--- config.mk ---
export PLATFORM = asap7
export DESIGN_NAME = magia_tile_launch_ctrl
export DESIGN_NICKNAME = d
export VERILOG_FILES = /design/src/rtl/magia_tile_launch_ctrl.sv
export SDC_FILE = /design/constraint.sdc
export NUM_CORES = 1
export LEC_CHECK = 0
export BUFFER_PORTS_ARGS = -buffer_cell BUFx2_ASAP7_75t_R
export CAP_MARGIN = 10
export CORE_AREA = 1 1 13.4 13.6
export CORNER = WC
export CTS_BUF_LIST = BUFx16f_ASAP7_75t_R
export DETAILED_ROUTE_END_ITERATION = 8
export DIE_AREA = 0 0 14.4 14.6
export PLACE_DENSITY = 0.87
export REMOVE_ABC_BUFFERS = 1
export SYNTH_ARGS = -nofsm -noshare
export SYNTH_HDL_FRONTEND = slang
export SYNTH_SLANG_ARGS = --single-unit
--- constraint.sdc ---
# times in ps, capacitances in fF
create_clock -name clk_i -period 1280 [get_ports clk_i]
set_clock_uncertainty 10 [all_clocks]
set_input_delay 128 -clock clk_i [delete_from_list [all_inputs] [get_ports clk_i]]
set_output_delay 128 -clock clk_i [all_outputs]
set_load 10 [all_outputs]
--- src/rtl/magia_tile_launch_ctrl.sv ---
// Purpose     : enables, boots and launches N_TILES RedMulE tiles with staggered fetch-enable;
//               collects EOC/busy and reports done, timeout and a LAUNCH/RUN cycle count.
// Latency     : tile_enable_o 1 cycle after an accepted start, first fetch_enable_o 2 cycles after.
// Backpressure: none; start_i is dropped while a launch is in flight, abort_i always wins.
//
// Ports:
//   clk_i, rstn_i            clock, asynchronous active-low reset
//   start_i, abort_i         launch request (IDLE/DONE/TOUT), synchronous abort (any state)
//   tile_mask_i, timeout_i   tiles to launch and timeout (0 = off); latched on accepted start
//   tile_busy_i, tile_eoc_i  per-tile busy level and end-of-computation pulse
//   tile_enable_o            per-tile enable, set from ENABLE onwards
//   fetch_enable_o           per-tile fetch enable, staggered by STAGGER_CYCLES
//   boot_addr_o, mhartid_o   constant boot address and per-tile hart id
//   eoc_mask_o               sticky EOCs seen from launched tiles
//   done_o, timeout_o        completion / timeout levels
//   cycles_o                 saturating cycle count since LAUNCH entry

module magia_tile_launch_ctrl #(
    parameter int unsigned N_TILES        = 4,
    parameter logic [31:0] BOOT_ADDR      = 32'h0000_0080,
    parameter logic [31:0] HARTID_BASE    = 32'd0,
    parameter int unsigned STAGGER_CYCLES = 4,
    parameter int unsigned CNT_W          = 32
) (
    input  logic                     clk_i,
    input  logic                     rstn_i,
    input  logic                     start_i,
    input  logic                     abort_i,
    input  logic [N_TILES-1:0]       tile_mask_i,
    input  logic [CNT_W-1:0]         timeout_i,
    input  logic [N_TILES-1:0]       tile_busy_i,
    input  logic [N_TILES-1:0]       tile_eoc_i,
    output logic [N_TILES-1:0]       tile_enable_o,
    output logic [N_TILES-1:0]       fetch_enable_o,
    output logic [31:0]              boot_addr_o,
    output logic [N_TILES-1:0][31:0] mhartid_o,
    output logic [N_TILES-1:0]       eoc_mask_o,
    output logic                     done_o,
    output logic                     timeout_o,
    output logic [CNT_W-1:0]         cycles_o
);

    localparam int unsigned       STAG_W      = (STAGGER_CYCLES > 1) ? $clog2(STAGGER_CYCLES) : 1;
    localparam logic [STAG_W-1:0] STAG_RELOAD = STAG_W'(STAGGER_CYCLES - 1);

    typedef enum logic [2:0] {
        S_IDLE,
        S_ENABLE,
        S_LAUNCH,
        S_RUN,
        S_DONE,
        S_TOUT
    } state_t;

    state_t             state_q, state_d;
    logic [N_TILES-1:0] mask_q, mask_d;
    logic [N_TILES-1:0] tile_en_q, tile_en_d;
    logic [N_TILES-1:0] fetch_q, fetch_d;
    logic [N_TILES-1:0] eoc_q, eoc_d;
    logic [CNT_W-1:0]   timeout_q, timeout_d;
    logic [CNT_W-1:0]   cycles_q, cycles_d;
    logic [STAG_W-1:0]  stag_q, stag_d;

    logic [N_TILES-1:0] pending;
    logic [N_TILES-1:0] next_tile;
    logic [N_TILES-1:0] eoc_all;
    logic               all_done;
    logic               tout_hit;
    logic [CNT_W-1:0]   cycles_inc;

    // Masked tiles not yet launched; the lowest set bit is the next one to start.
    assign pending    = mask_q & ~fetch_q;
    assign next_tile  = pending & (~pending + N_TILES'(1));
    // Completion looks at this cycle's EOCs too, so a last EOC coinciding
    // with the timeout cycle still ends in DONE.
    assign eoc_all    = eoc_q | (tile_eoc_i & fetch_q);
    assign all_done   = (eoc_all == mask_q) && ((tile_busy_i & mask_q) == '0);
    assign tout_hit   = (timeout_q != '0) && (cycles_q == timeout_q);
    assign cycles_inc = (&cycles_q) ? cycles_q : cycles_q + CNT_W'(1);

    always_comb begin
        state_d   = state_q;
        mask_d    = mask_q;
        tile_en_d = tile_en_q;
        fetch_d   = fetch_q;
        eoc_d     = eoc_q;
        timeout_d = timeout_q;
        cycles_d  = cycles_q;
        stag_d    = stag_q;

        unique case (state_q)
            S_IDLE, S_DONE, S_TOUT: begin
                if (start_i) begin
                    mask_d    = tile_mask_i;
                    timeout_d = timeout_i;
                    tile_en_d = tile_mask_i;
                    fetch_d   = '0;
                    eoc_d     = '0;
                    state_d   = (tile_mask_i == '0) ? S_DONE : S_ENABLE;
                end
            end
            S_ENABLE: begin
                fetch_d  = next_tile;
                stag_d   = STAG_RELOAD;
                cycles_d = '0;
                state_d  = S_LAUNCH;
            end
            S_LAUNCH: begin
                cycles_d = cycles_inc;
                eoc_d    = eoc_all;
                if (tout_hit) begin
                    fetch_d = '0;
                    state_d = S_TOUT;
                end else if (pending == '0) begin
                    state_d = S_RUN;
                end else if (stag_q == '0) begin
                    fetch_d = fetch_q | next_tile;
                    stag_d  = STAG_RELOAD;
                end else begin
                    stag_d = stag_q - STAG_W'(1);
                end
            end
            S_RUN: begin
                cycles_d = cycles_inc;
                eoc_d    = eoc_all;
                if (all_done) begin
                    state_d = S_DONE;
                end else if (tout_hit) begin
                    fetch_d = '0;
                    state_d = S_TOUT;
                end
            end
            default: state_d = S_IDLE;
        endcase

        if (abort_i) begin
            state_d   = S_IDLE;
            mask_d    = '0;
            tile_en_d = '0;
            fetch_d   = '0;
            eoc_d     = '0;
            timeout_d = '0;
            cycles_d  = '0;
            stag_d    = '0;
        end
    end

    always_ff @(posedge clk_i or negedge rstn_i) begin
        if (!rstn_i) begin
            state_q   <= S_IDLE;
            mask_q    <= '0;
            tile_en_q <= '0;
            fetch_q   <= '0;
            eoc_q     <= '0;
            timeout_q <= '0;
            cycles_q  <= '0;
            stag_q    <= '0;
        end else begin
            state_q   <= state_d;
            mask_q    <= mask_d;
            tile_en_q <= tile_en_d;
            fetch_q   <= fetch_d;
            eoc_q     <= eoc_d;
            timeout_q <= timeout_d;
            cycles_q  <= cycles_d;
            stag_q    <= stag_d;
        end
    end

    assign tile_enable_o  = tile_en_q;
    assign fetch_enable_o = fetch_q;
    assign eoc_mask_o     = eoc_q;
    assign done_o         = (state_q == S_DONE);
    assign timeout_o      = (state_q == S_TOUT);
    assign cycles_o       = cycles_q;
    assign boot_addr_o    = BOOT_ADDR;

    for (genvar i = 0; i < N_TILES; i++) begin : g_hartid
        assign mhartid_o[i] = HARTID_BASE + 32'(i);
    end

endmodule

# Word-level counts from Yosys, hierarchy flattened
# Cells that the tools add are included.
[word_totals] register_bits=81 latch_bits=0 ramBits=0 mem_bits_ro=0 inputBits=48 out_inout_bits=206 wordCells=90 mem_count=0
[classes] n_addsub=3 mul=0 div=0 order_cmp=0 eq_ne=17 shift=0 muxes=32 bitwise_logic=8 n_reduce_logical=23
[op_table] op="two-way mux 32 bit" count=5
[op_table] op="case mux 32 bit (2 select lines)" count=1
[op_table] op="two-way mux 4 bit" count=11
[op_table] op="adder 32 x 1 -> 32 bit, second input constant" count=1
[op_table] op="== test 32 bit" count=1
[op_table] op="AND reduction 32 bit" count=1
[op_table] op="nonzero test 32 bit" count=1
[op_table] op="two-way mux 3 bit" count=7
[op_table] op="inequality test 3 bit, second input constant" count=6
[op_table] op="AND 4 bit" count=4
[op_table] op="inequality test 4 bit, second input constant" count=4
[op_table] op="case mux 4 bit (4 select lines)" count=1
[op_table] op="zero test 4 bit" count=3
[op_table] op="case mux 3 bit (4 select lines)" count=1
[op_table] op="nonzero test 3 bit" count=3
[op_table] op="two-way mux 2 bit" count=4
[op_table] op="inverter 4 bit" count=2
[op_table] op="bitwise OR 4 bit" count=2
[op_table] op="case mux 4 bit (2 select lines)" count=1
[op_table] op="== test 3 x 2 -> 1 bit, second input constant" count=2
[op_table] op="== test 3 bit, second input constant" count=2
[op_table] op="AND reduction 2 bit" count=3
[op_table] op="AND reduction 3 bit" count=2
[op_table] op="AND reduction 6 bit" count=1
[op_table] op="12 further kinds" count=14

# Longest topological paths before layout
# Gate-level depths: netlist of run 1.
[logic_depth] word_depth=11 ltp_mapped=10 depth_no_buf=7

# Worst setup path after synthesis of run 1
# OpenSTA, ideal clock, no wires.
[synth_timing] path_type="register to register" startpoint="register cycles_q[1], in the netlist cycles_o[1]" endpoint="register cycles_q[30], in the netlist cycles_o[30]" setup_ps=10.6 t_arrival_ps=569.7 t_required_ps=1259.4 setup_slack_ps=689.7 stages_incl_launch_ff=9 n_path_buf=2 synth_period_minus_slack_ps=590.3 cell_sequence="DFFASRHQNx1 > OR4x2 > OR3x1 > OR3x1 > BUFx6f > OR3x1 > OR5x1 > OA211x2 > BUFx6f"
[synth_via] elab_chain_len=4 word_cells_on_any_way=7 classes_between="add/sub: 1; eq/ne: 1; mux: 3; reduce/logical: 2"
[synth_lines] item="start, declared" line_no="61" source="logic [CNT_W-1:0] cycles_q, cycles_d;"
[synth_lines] item="start signal, assigned" line_no="165" source="cycles_q <= cycles_d;"
[synth_lines] item="adder 32 x 1 -> 32 bit" line_no="79" source="assign cycles_inc = (&cycles_q) ? cycles_q : cycles_q + CNT_W'(1);"
[synth_lines] item="two-way mux 32 bit" line_no="79"
[synth_lines] item="case mux 32 bit (2 select lines)" line_no="91" source="unique case (state_q)"
[synth_lines] item="two-way mux 32 bit" line_no="136" source="if (abort_i) begin"
# Parallel ways exist; a longest one is shown, timed or not. The select of a mux whose other input is x is not followed.
# A chain may end at the register's enable or synchronous reset.

# Worst setup path in the final report of run 1
[layout_timing] startpoint="register state_q[1]" endpoint="register cycles_q[30], in the netlist cycles_o[30]"
[layout_via] elab_chain_len=4 word_cells_on_any_way=9 classes_between="eq/ne: 4; mux: 2; reduce/logical: 3"
[layout_lines] item="start, declared" line_no="55" source="state_t state_q, state_d;"
[layout_lines] item="start signal, assigned" line_no="159" source="state_q <= state_d;"
[layout_lines] item="== test 3 x 2 -> 1 bit" line_no="91"
[layout_lines] item="OR reduction 2 bit (no line)"
[layout_lines] item="case mux 32 bit (2 select lines), or another cell as far along" line_no="91"
[layout_lines] item="two-way mux 32 bit / AND reduction 2 bit (equally long branches)"
# Parallel ways exist; a longest one is shown, timed or not.

==> summary.txt, run 1 <==
Root Driver -> BUFx16f
Io pins -> 254
Number of distinct library cells after synthesis -> 35
Setup TNS -> 0 ps
Post-Syn Area -> 83.1 sq um
Async S/R FF share, synth -> 100%
Final setup viols -> 0
First-pass GRT wire length -> 2640 microns
Worst r2r path cells -> 7
Core area -> 154 sq um
Final instance area -> 91.4 sq um
CP Data Required Time -> 1325 ps
Total Nets Final -> 856
WS Path Type -> reg2reg
Post-route setup slack -> 601 ps
Register area share after synthesis -> 37.0%
DRC -> 0
Place WS -> 608 ps
RSZ-0062 raised after global routing -> no
CTS HTree Levels -> 3
Final non-filler cell total -> 905
Cell repeated most along the worst path -> OR3x1
Peak supply drop -> 1.02 mV
Predominant post-synthesis flop cell -> DFFASRHQNx1
Starting Density -> 54.1%
Hold depth -> 2
Die Ht -> 14.6 microns
DRT Wirelength -> 1760 microns
Synth Register Bits -> 81
Worst-margin pin slew -> 232 ps
CP Launch Type -> register
Total gr overflow -> 0
DRT iter0 DRCs -> 114
Via count -> 5847
HP Class -> in2reg
Placed insts -> 889
Antenna diodes -> 0
Largest net degree at the start of global routing -> 51
TritonRoute pass-1 iters -> 4
Slew Viols, Final -> 0
Hold WS -> 79.6 ps
Outcome -> complete, no violations
PostCTS Resize Cnt -> 0
Area Overhead vs Synth -> 9.97%
GPL Wtd Cong -> 0.599
Mapped Avg Cell Area -> 0.124 sq um
Max_cap viols -> 0
CTS Sinks -> 81
Fillers -> 871
Static leakage -> 875 nW
Vias in the first global route -> 5395
DP HPWL -> 1400 microns
Cts hold-fix bufs -> 0
Most common cell after layout, fill and taps aside -> TIELOx1
Most frequent cells in the layout -> 155 x TIELOx1, 95 x BUFx2, 86 x TIEHIx1
CTS Buf Count -> 9
Crit Path Max Fanout -> 30
CTS tree -> done
Fmax -> 1470 MHz
Crit path time final -> 679 ps
Clock transition at path regs -> 16 ps
Synth Warn # -> 1
Final Cycle Share -> 53.1%
Data arrival, critical path -> 724 ps
Insertion delay to the later sink of the worst-skew pair -> 69 ps
Total GRT Usage -> 9.91%
Rows -> 46
Pwr dens -> 2750 nW/um^2
WL per Instance -> 1.94 microns
Vias per cell -> 6.46
Clk buf depth -> 2
Setup repair bufs after CTS -> 0
Port bufs -> 93
DP Area -> 88.0 sq um
Crit-path slowest cell -> DFFASRHQNx1
Share of cells above drive strength 1 -> 26.8%
Die width -> 14.4 microns
CP peak stage delay -> 133 ps
Worst setup EP type -> register
Die Area -> 210 sq um
Syn Inst Count -> 668
Max-slew headroom -> 27.5%
CP cell instances -> INVx1, OA31x2, AND2x2, OR3x1, OR3x1, OR5x1, OA211x2
Routed Antenna Nets -> 0
Final Hold Viols -> 0
logic make-up after synthesis:
| kind of cell | Yosys count | synth area share (%) |
|---|---|---|
| buffers and inverters | 278 | 22.1 |
| AND/OR/NAND/NOR | 157 | 17.6 |
| AO/OA/AOI/OAI | 111 | 15.7 |
| flip-flops | 81 | 37.0 |
| XOR/XNOR | 39 | 7.53 |
| other | 2 | 0.105 |
sequential cells by signal, indices dropped and copies added (netlist names):
| signal | cells |
|---|---|
| cycles_o | 32 |
| eoc_mask_o | 4 |
| fetch_enable_o | 4 |
| stag_q | 2 |
| state_q | 3 |
| tile_enable_o | 4 |
| timeout_q | 32 |
through the flow:
step / power, mW / util [%]
final: 0.251 / 59.5
after global routing: 0.259 / 59.5
after CTS: 0.250 / 59.5
after detailed placement: 0.187 / 57.3
after global placement: 0.186 / 57.3
after floorplan: 0.170 / -
cell usage after synthesis, types with 2 or more instances:
cell,n,area share (%)
AOI21x1,10,1.4
AO22x1,16,2.5
AND2x2,14,1.5
BUFx6f,2,0.35
BUFx3,3,0.32
AND3x1,26,2.7
NOR2x1,13,1.4
DFFASRHQNx1,81,37
AO21x1,19,2.0
OA211x2,28,3.9
OR5x1,9,1.3
INVx1,71,3.7
OR2x2,8,0.84
NAND2x1,35,3.7
BUFx2,201,18
OR3x1,19,2.0
AO32x1,3,0.42
OR4x1,9,1.1
OA21x2,11,1.4
AND4x1,20,2.5
OAI21x1,13,1.8
AOI22x1,2,0.35
XNOR2x2,39,7.5
OAI22x1,5,0.88
critical path, delay by kind of cell, from the launching register on:
kind | cells | cell delay (ps)
AOI/OAI and AO/OA | 2 | 158
buffers and inverters | 1 | 54
DFF | 1 | 133
and+or+nand+nor | 4 | 302
power by group:
group / switching (mW) / leakage [nW] / internal, mW
sequential: 0.0123 / 156 / 0.0528
combinational: 0.0774 / 649 / 0.0439
clock: 0.0246 / 69.7 / 0.0390
total: 0.114 / 875 / 0.136
routing by layer:
metal	wire length, microns	up-vias	GRT usage, %
M7	0	-	0
M6	0	0	0
M5	149	0	5.36
M4	255	172	4.23
M3	811	578	18.3
M2	543	3023	21.2
M1	-	2074	-
cell type report:
cell class              instances  area (sq um)  area share, %
clock buffers                   9          2.89           3.16
clock inverters                 7         0.452          0.495
inverters                      72          3.16           3.46
multi-input cells             307          33.9           37.1
flip-flops and latches         81          30.7           33.6
well taps                      92          2.68           2.94
tie cells                     241          10.5           11.5
repair buffers                 96          7.01           7.68
final timing paths:
check,startpoint,to,slack (ps)
min in group asynchronous,rstn_i,fetch_enable_o[0],96
min reg2reg,fetch_enable_o[3],fetch_enable_o[3],85
max reg2reg,state_q[1],cycles_o[30],601
max,state_q[1],cycles_o[30],601
min,timeout_i[17],timeout_q[17],80
max in group asynchronous,rstn_i,cycles_o[17],951
Note: power is estimated with default switching activity, not from simulation.
==> run 2, diff against run 1 <==
--- a/config.mk
+++ b/config.mk
@@ -7,12 +7,12 @@
 export LEC_CHECK = 0
 export BUFFER_PORTS_ARGS = -buffer_cell BUFx2_ASAP7_75t_R
 export CAP_MARGIN = 10
-export CORE_AREA = 1 1 13.4 13.6
+export CORE_AREA = 1 1 13.9 14.1
 export CORNER = WC
 export CTS_BUF_LIST = BUFx16f_ASAP7_75t_R
 export DETAILED_ROUTE_END_ITERATION = 8
-export DIE_AREA = 0 0 14.4 14.6
-export PLACE_DENSITY = 0.87
+export DIE_AREA = 0 0 14.9 15.1
+export PLACE_DENSITY = 0.82
 export REMOVE_ABC_BUFFERS = 1
 export SYNTH_ARGS = -nofsm -noshare
 export SYNTH_HDL_FRONTEND = slang
==> constraint.sdc (replaced) <==
# times in ps, capacitances in fF
create_clock -name clk_i -period 660 [get_ports clk_i]
set_clock_uncertainty 10 [all_clocks]
set_input_delay 66 -clock clk_i [delete_from_list [all_inputs] [get_ports clk_i]]
set_output_delay 66 -clock clk_i [all_outputs]
set_load 10 [all_outputs]
==> run 2 against run 1 <==
Compared with the run above:
- flip-flop and latch count unchanged
- hold slack lost 64 ps
- first-iteration DRC count grew 41%
- final area increased by 2.1%
- non-clock buffer count rose by 23
- combinational power rose by 99%
- register-to-register slack got worse by 540 ps
- clock power rose by 98%
- setup slack got worse by 540 ps
- cell count grew 3.0%
- power increased by 96%
==> summary.txt, run 2 (synthesis results as in run 1) <==
TritonRoute pass-1 iters -> 4 (unchanged)
Final non-filler cell total -> 932 (+3.0%)
Final Hold Viols -> 0 (unchanged)
Fmax -> 1670 MHz (+13%)
CTS Sinks -> 81 (unchanged)
Slew Viols, Final -> 0 (unchanged)
Final setup viols -> 0 (unchanged)
WL per Instance -> 1.91 microns (-1.8%)
CP Data Required Time -> 683 ps (-642 ps)
Total GRT Usage -> 9.34% (-0.57 points)
Die Area -> 225 sq um (+7.0%)
Crit Path Max Fanout -> 7 (-77%)
Outcome -> complete, no violations
Hold depth -> 2 (unchanged)
Die Ht -> 15.1 microns (+3.4%)
Max-slew headroom -> 26.6% (-0.93 points)
DP HPWL -> 1430 microns (+2.3%)
Worst r2r src -> cycles_o[3]
Via count -> 5885 (+0.65%)
Routed Antenna Nets -> 0 (unchanged)
Root Driver -> BUFx16f
Total gr overflow -> 0 (unchanged)
Antenna diodes -> 0 (unchanged)
Largest net degree at the start of global routing -> 48 (-5.9%)
Worst setup EP type -> register
RSZ-0062 raised after global routing -> no
CTS Buf Count -> 9 (unchanged)
Clk buf depth -> 2 (unchanged)
Peak supply drop -> 1.88 mV (+84%)
Pwr dens -> 5280 nW/um^2 (+92%)
Insertion delay to the later sink of the worst-skew pair -> 69 ps (about the same)
Area Overhead vs Synth -> 12.3%
Crit path time final -> 599 ps (-80.5 ps)
CTS tree -> done
Final instance area -> 93.3 sq um (+2.1%)
Io pins -> 254 (unchanged)
Port bufs -> 93 (unchanged)
Core area -> 167 sq um (+8.4%)
DP Area -> 89.8 sq um (+2.1%)
WS Path Type -> reg2reg
Setup TNS -> 0 ps (unchanged)
DRC -> 0 (unchanged)
Placed insts -> 916 (+3.0%)
Setup repair bufs after CTS -> 0 (unchanged)
HP Class -> in2reg
DRT Wirelength -> 1780 microns (+1.1%)
Hold EP -> timeout_q[16]
Starting Density -> 49.9% (-4.2 points)
GPL Wtd Cong -> 0.575 (-3.9%)
Share of cells above drive strength 1 -> 28.8% (+2.0 points)
Die width -> 14.9 microns (+3.5%)
Cts hold-fix bufs -> 0 (unchanged)
Worst R2R Setup Slack -> 61 ps (-540 ps)
Final Cycle Share -> 90.7% (+38 points)
Most frequent cells in the layout -> 155 x TIELOx1, 117 x BUFx2, 86 x TIEHIx1
CP Launch Type -> register
Vias per cell -> 6.31 (-2.3%)
Max_cap viols -> 0 (unchanged)
First-pass GRT wire length -> 2670 microns (+1.2%)
Rows -> 48 (+4.3%)
Clock transition at path regs -> 17 ps (+2 ps)
PostCTS Resize Cnt -> 0 (unchanged)
Vias in the first global route -> 5491 (+1.8%)
Most common cell after layout, fill and taps aside -> TIELOx1
Static leakage -> 911 nW (+4.2%)
Reg2Reg Capture Point -> cycles_o[17]
Data arrival, critical path -> 622 ps (-103 ps)
Worst r2r path cells -> 7 (unchanged)
Total Nets Final -> 879 (+2.7%)
Min-delay src -> timeout_i[16]
Worst-margin pin slew -> 235 ps (+2.96 ps)
DRT iter0 DRCs -> 161 (+41%)
CTS HTree Levels -> 3 (unchanged)
## run 2: changes by cell type in the layout (fill, tap and decap cells not counted)
cell / before / now
INVx5: 0 / 2
BUFx2: 95 / 117
INVx3: 3 / 1
INVx2: 5 / 4
BUFx3: 1 / 2
INVx6: 0 / 1
## run 2: final cells by class
| class | count | area (sq um) |
|---|---|---|
| multi-input combinational | 307 | 33.9 |
| inverter | 72 | 3.16 |
| fill | 931 | 73.3 |
| timing repair buffer | 119 | 8.70 |
| tie | 241 | 10.5 |
| clock inverter | 7 | 0.569 |
| clock buffer | 9 | 2.89 |
| tap | 96 | 2.80 |
| sequential | 81 | 30.7 |
## run 2: critical path, stage by stage (launching register included)
cell	delay (ps)
DFFASRHQNx1	110
OR4x2	96
OR3x1	64
OR3x1	78
BUFx2	53
OR4x1	73
XNOR2x2	49
AND2x2	28
## run 2: routing by layer
| metal | part of all wire [%] | track usage [%] | wire length [microns] | up-vias |
|---|---|---|---|---|
| M7 | 0 | 0 | 0 | - |
| M6 | 0 | 0 | 0 | 0 |
| M5 | 8.5 | 5.25 | 151 | 0 |
| M4 | 11 | 3.38 | 204 | 172 |
| M3 | 46 | 17.4 | 826 | 520 |
| M2 | 33 | 20.1 | 595 | 3073 |
| M1 | - | - | - | 2120 |
## run 2: report_power, final
part | internal [mW] | leakage [nW] | total [mW] | switching (mW)
clock network | 0.0768 | 72.5 | 0.126 | 0.0495
logic | 0.0875 | 683 | 0.243 | 0.155
registers | 0.102 | 156 | 0.123 | 0.0202
## run 2: worst max path at each step
stage,to,start
after CTS,cycles_o[17],cycles_o[3]
after floorplan,cycles_o[30],abort_i
after detailed placement,cycles_o[17],cycles_o[3]
after global placement,cycles_o[17],cycles_o[3]
after global routing,cycles_o[17],cycles_o[3]
final,cycles_o[17],cycles_o[3]
## run 2: metrics by stage
step	hold slack (ps)	worst slack (ps)	util, %	total power [mW]
floorplan	27.8	41.0	-	0.330
global placement	82.5	76.6	53.9	0.363
detailed placement	84.5	71.1	53.9	0.365
CTS	16.2	65.2	56.0	0.491
global route	14.4	49.9	56.0	0.508
finish	15.7	61.4	56.0	0.492
==> run 3, diff against run 2 <==
--- a/config.mk
+++ b/config.mk
@@ -7,12 +7,13 @@
 export LEC_CHECK = 0
 export BUFFER_PORTS_ARGS = -buffer_cell BUFx2_ASAP7_75t_R
 export CAP_MARGIN = 10
-export CORE_AREA = 1 1 13.9 14.1
+export CORE_AREA = 1 1 15.9 12.4
 export CORNER = WC
 export CTS_BUF_LIST = BUFx16f_ASAP7_75t_R
 export DETAILED_ROUTE_END_ITERATION = 8
-export DIE_AREA = 0 0 14.9 15.1
-export PLACE_DENSITY = 0.82
+export DIE_AREA = 0 0 16.9 13.4
+export MAX_ROUTING_LAYER = M5
+export PLACE_DENSITY_LB_ADDON = 0.25
 export REMOVE_ABC_BUFFERS = 1
 export SYNTH_ARGS = -nofsm -noshare
 export SYNTH_HDL_FRONTEND = slang
==> run 3 against run 2 <==
Compared with the run above:
- power increased by 1.5%
- first-iteration DRC count decreased by 2.5%
- die area increased by 0.65%
- register-to-register slack about the same
- critical path depth increased by 1
- highest routed layer unchanged
==> summary.txt, run 3 (synthesis results as in run 1) <==
Pwr dens -> 5390 nW/um^2 (+2.2%)
Crit path time final -> 597 ps (-1.35 ps)
Core area -> 164 sq um (-1.3%)
Final setup viols -> 0 (unchanged)
Port bufs -> 93 (unchanged)
Data arrival, critical path -> 619 ps (-2 ps)
Vias per cell -> 6.56 (+4.0%)
Area Overhead vs Synth -> 11.6%
Fmax -> 1670 MHz (+0.23%)
Share of cells above drive strength 1 -> 27.9% (-0.95 points)
Die width -> 16.9 microns (+13%)
Die Ht -> 13.4 microns (-11%)
DP Area -> 88.6 sq um (-1.3%)
DRC -> 0 (unchanged)
CP Data Required Time -> 682 ps (about the same)
Register area -> 30.7 sq um (unchanged)
WS Path Type -> reg2reg
CTS HTree Levels -> 3 (unchanged)
Worst r2r path cells -> 8 (+1)
Slew Viols, Final -> 0 (unchanged)
Starting Density -> 50.5% (+0.66 points)
WL per Instance -> 2.00 microns (+5.0%)
Most common cell after layout, fill and taps aside -> TIELOx1
Worst setup EP type -> register
Max_cap viols -> 0 (unchanged)
First-pass GRT wire length -> 2760 microns (+3.1%)
Largest net degree at the start of global routing -> 51 (+6.3%)
Antenna diodes -> 0 (unchanged)
RSZ-0062 raised after global routing -> no
Root Driver -> BUFx16f
Rows -> 41 (-15%)
Fillers -> 920 (-1.2%)
Vias in the first global route -> 5489 (-0.036%)
PostCTS Resize Cnt -> 0 (unchanged)
Setup crit start -> cycles_o[18]
Total Nets Final -> 868 (-1.3%)
Final non-filler cell total -> 907 (-2.7%)
Final Hold Viols -> 0 (unchanged)
Worst R2R Setup Slack -> 63 ps (about the same)
Outcome -> complete, no violations
TritonRoute pass-1 iters -> 4 (unchanged)
Most frequent cells in the layout -> 155 x TIELOx1, 106 x BUFx2, 86 x TIEHIx1
CTS Buf Count -> 9 (unchanged)
Max-slew headroom -> 21.9% (-4.7 points)
CP endpoint -> cycles_o[25]
Final Cycle Share -> 90.5% (-0.20 points)
CTS Sinks -> 81 (unchanged)
Worst r2r src -> cycles_o[18]
Via count -> 5954 (+1.2%)
Io pins -> 254 (unchanged)
Placed insts -> 891 (-2.7%)
DP HPWL -> 1450 microns (+1.6%)
GPL Wtd Cong -> 0.646 (+12%)
Static leakage -> 899 nW (-1.4%)
Insertion delay to the later sink of the worst-skew pair -> 68 ps (about the same)
Cts hold-fix bufs -> 0 (unchanged)
Clk buf depth -> 2 (unchanged)
Peak supply drop -> 2.44 mV (+30%)
Setup TNS -> 0 ps (unchanged)
Reg2Reg Capture Point -> cycles_o[25]
HP Class -> in2reg
CTS tree -> done
Setup repair bufs after CTS -> 0 (unchanged)
Crit Path Max Fanout -> 7 (unchanged)
Total gr overflow -> 0 (unchanged)
Total GRT Usage -> 12.5% (+3.1 points)
Die Area -> 226 sq um (+0.65%)
Final instance area -> 92.7 sq um (-0.64%)
Area of the multi-input gates -> 33.9 sq um (unchanged)
CP Launch Type -> register
Clock transition at path regs -> 18 ps (about the same)
Routed Antenna Nets -> 0 (unchanged)
Worst-margin pin slew -> 250 ps (+15.0 ps)
DRT Wirelength -> 1820 microns (+2.1%)
DRT iter0 DRCs -> 157 (-2.5%)
[run 3: cell count changes in the layout (fill, tap and decap cells not counted), sizes merged]
cell     change
CKINVDC      +2
BUF         -11
INV          -2
[run 3: stage by stage]
| stage | hold WS (ps) | setup slack, ps | util, % | total power, mW |
|---|---|---|---|---|
| 2_1_floorplan | 27.8 | 41.0 | - | 0.330 |
| 3_3_place_gp | 84.0 | 76.6 | 53.9 | 0.364 |
| 3_5_place_dp | 84.3 | 67.9 | 53.9 | 0.365 |
| 4_1_cts | 16.5 | 63.6 | 56.4 | 0.499 |
| 5_1_grt | 14.7 | 44.1 | 56.4 | 0.517 |
| 6_report | 17.0 | 62.7 | 56.4 | 0.500 |
[run 3: cell type report]
class | instances | share of cell area [%]
Multi-Input combinational cell | 307 | 36.6
Sequential cell | 81 | 33.1
Tie cell | 241 | 11.4
Timing Repair Buffer | 108 | 8.53
Inverter | 72 | 3.41
Clock buffer | 9 | 3.11
Tap cell | 82 | 2.58
Clock inverter | 7 | 1.27
[run 3: worst min-delay path by stage]
| stage | start | to | slack [ps] | cells past startpoint |
|---|---|---|---|---|
| 5_1_grt | timeout_i[20] | timeout_q[20] | 15 | 2 |
| 3_3_place_gp | fetch_enable_o[3] | fetch_enable_o[3] | 84 | 1 |
| 2_1_floorplan | rstn_i | cycles_o[0] | 28 | 0 |
| 4_1_cts | timeout_i[15] | timeout_q[15] | 16 | 2 |
| 6_report | timeout_i[21] | timeout_q[21] | 17 | 2 |
| 3_5_place_dp | fetch_enable_o[3] | fetch_enable_o[3] | 84 | 1 |
[run 3: critical path, cell delays in order, from the launching register on]
cell	delay, ps
DFFASRHQNx1	112
OR5x1	100
OR5x1	98
NOR3x1	30
OR3x1	62
BUFx2	54
OR3x1	46
OAI21x1	24
AOI21x1	25
[run 3: power breakdown]
part | internal (mW) | total (mW) | switching, mW
logic | 0.0871 | 0.243 | 0.155
clock network | 0.0791 | 0.133 | 0.0541
registers | 0.102 | 0.124 | 0.0213
[run 3: layer usage]
layer,GRT usage [%],part of all wire (%),wire length [microns],up-vias
M4,3.58,11,201,166
M3,17.2,44,793,533
M7,-,0,0,-
M2,23.0,39,701,3157
M5,3.72,6.6,119,0
M6,-,0,0,0
M1,-,-,-,2098
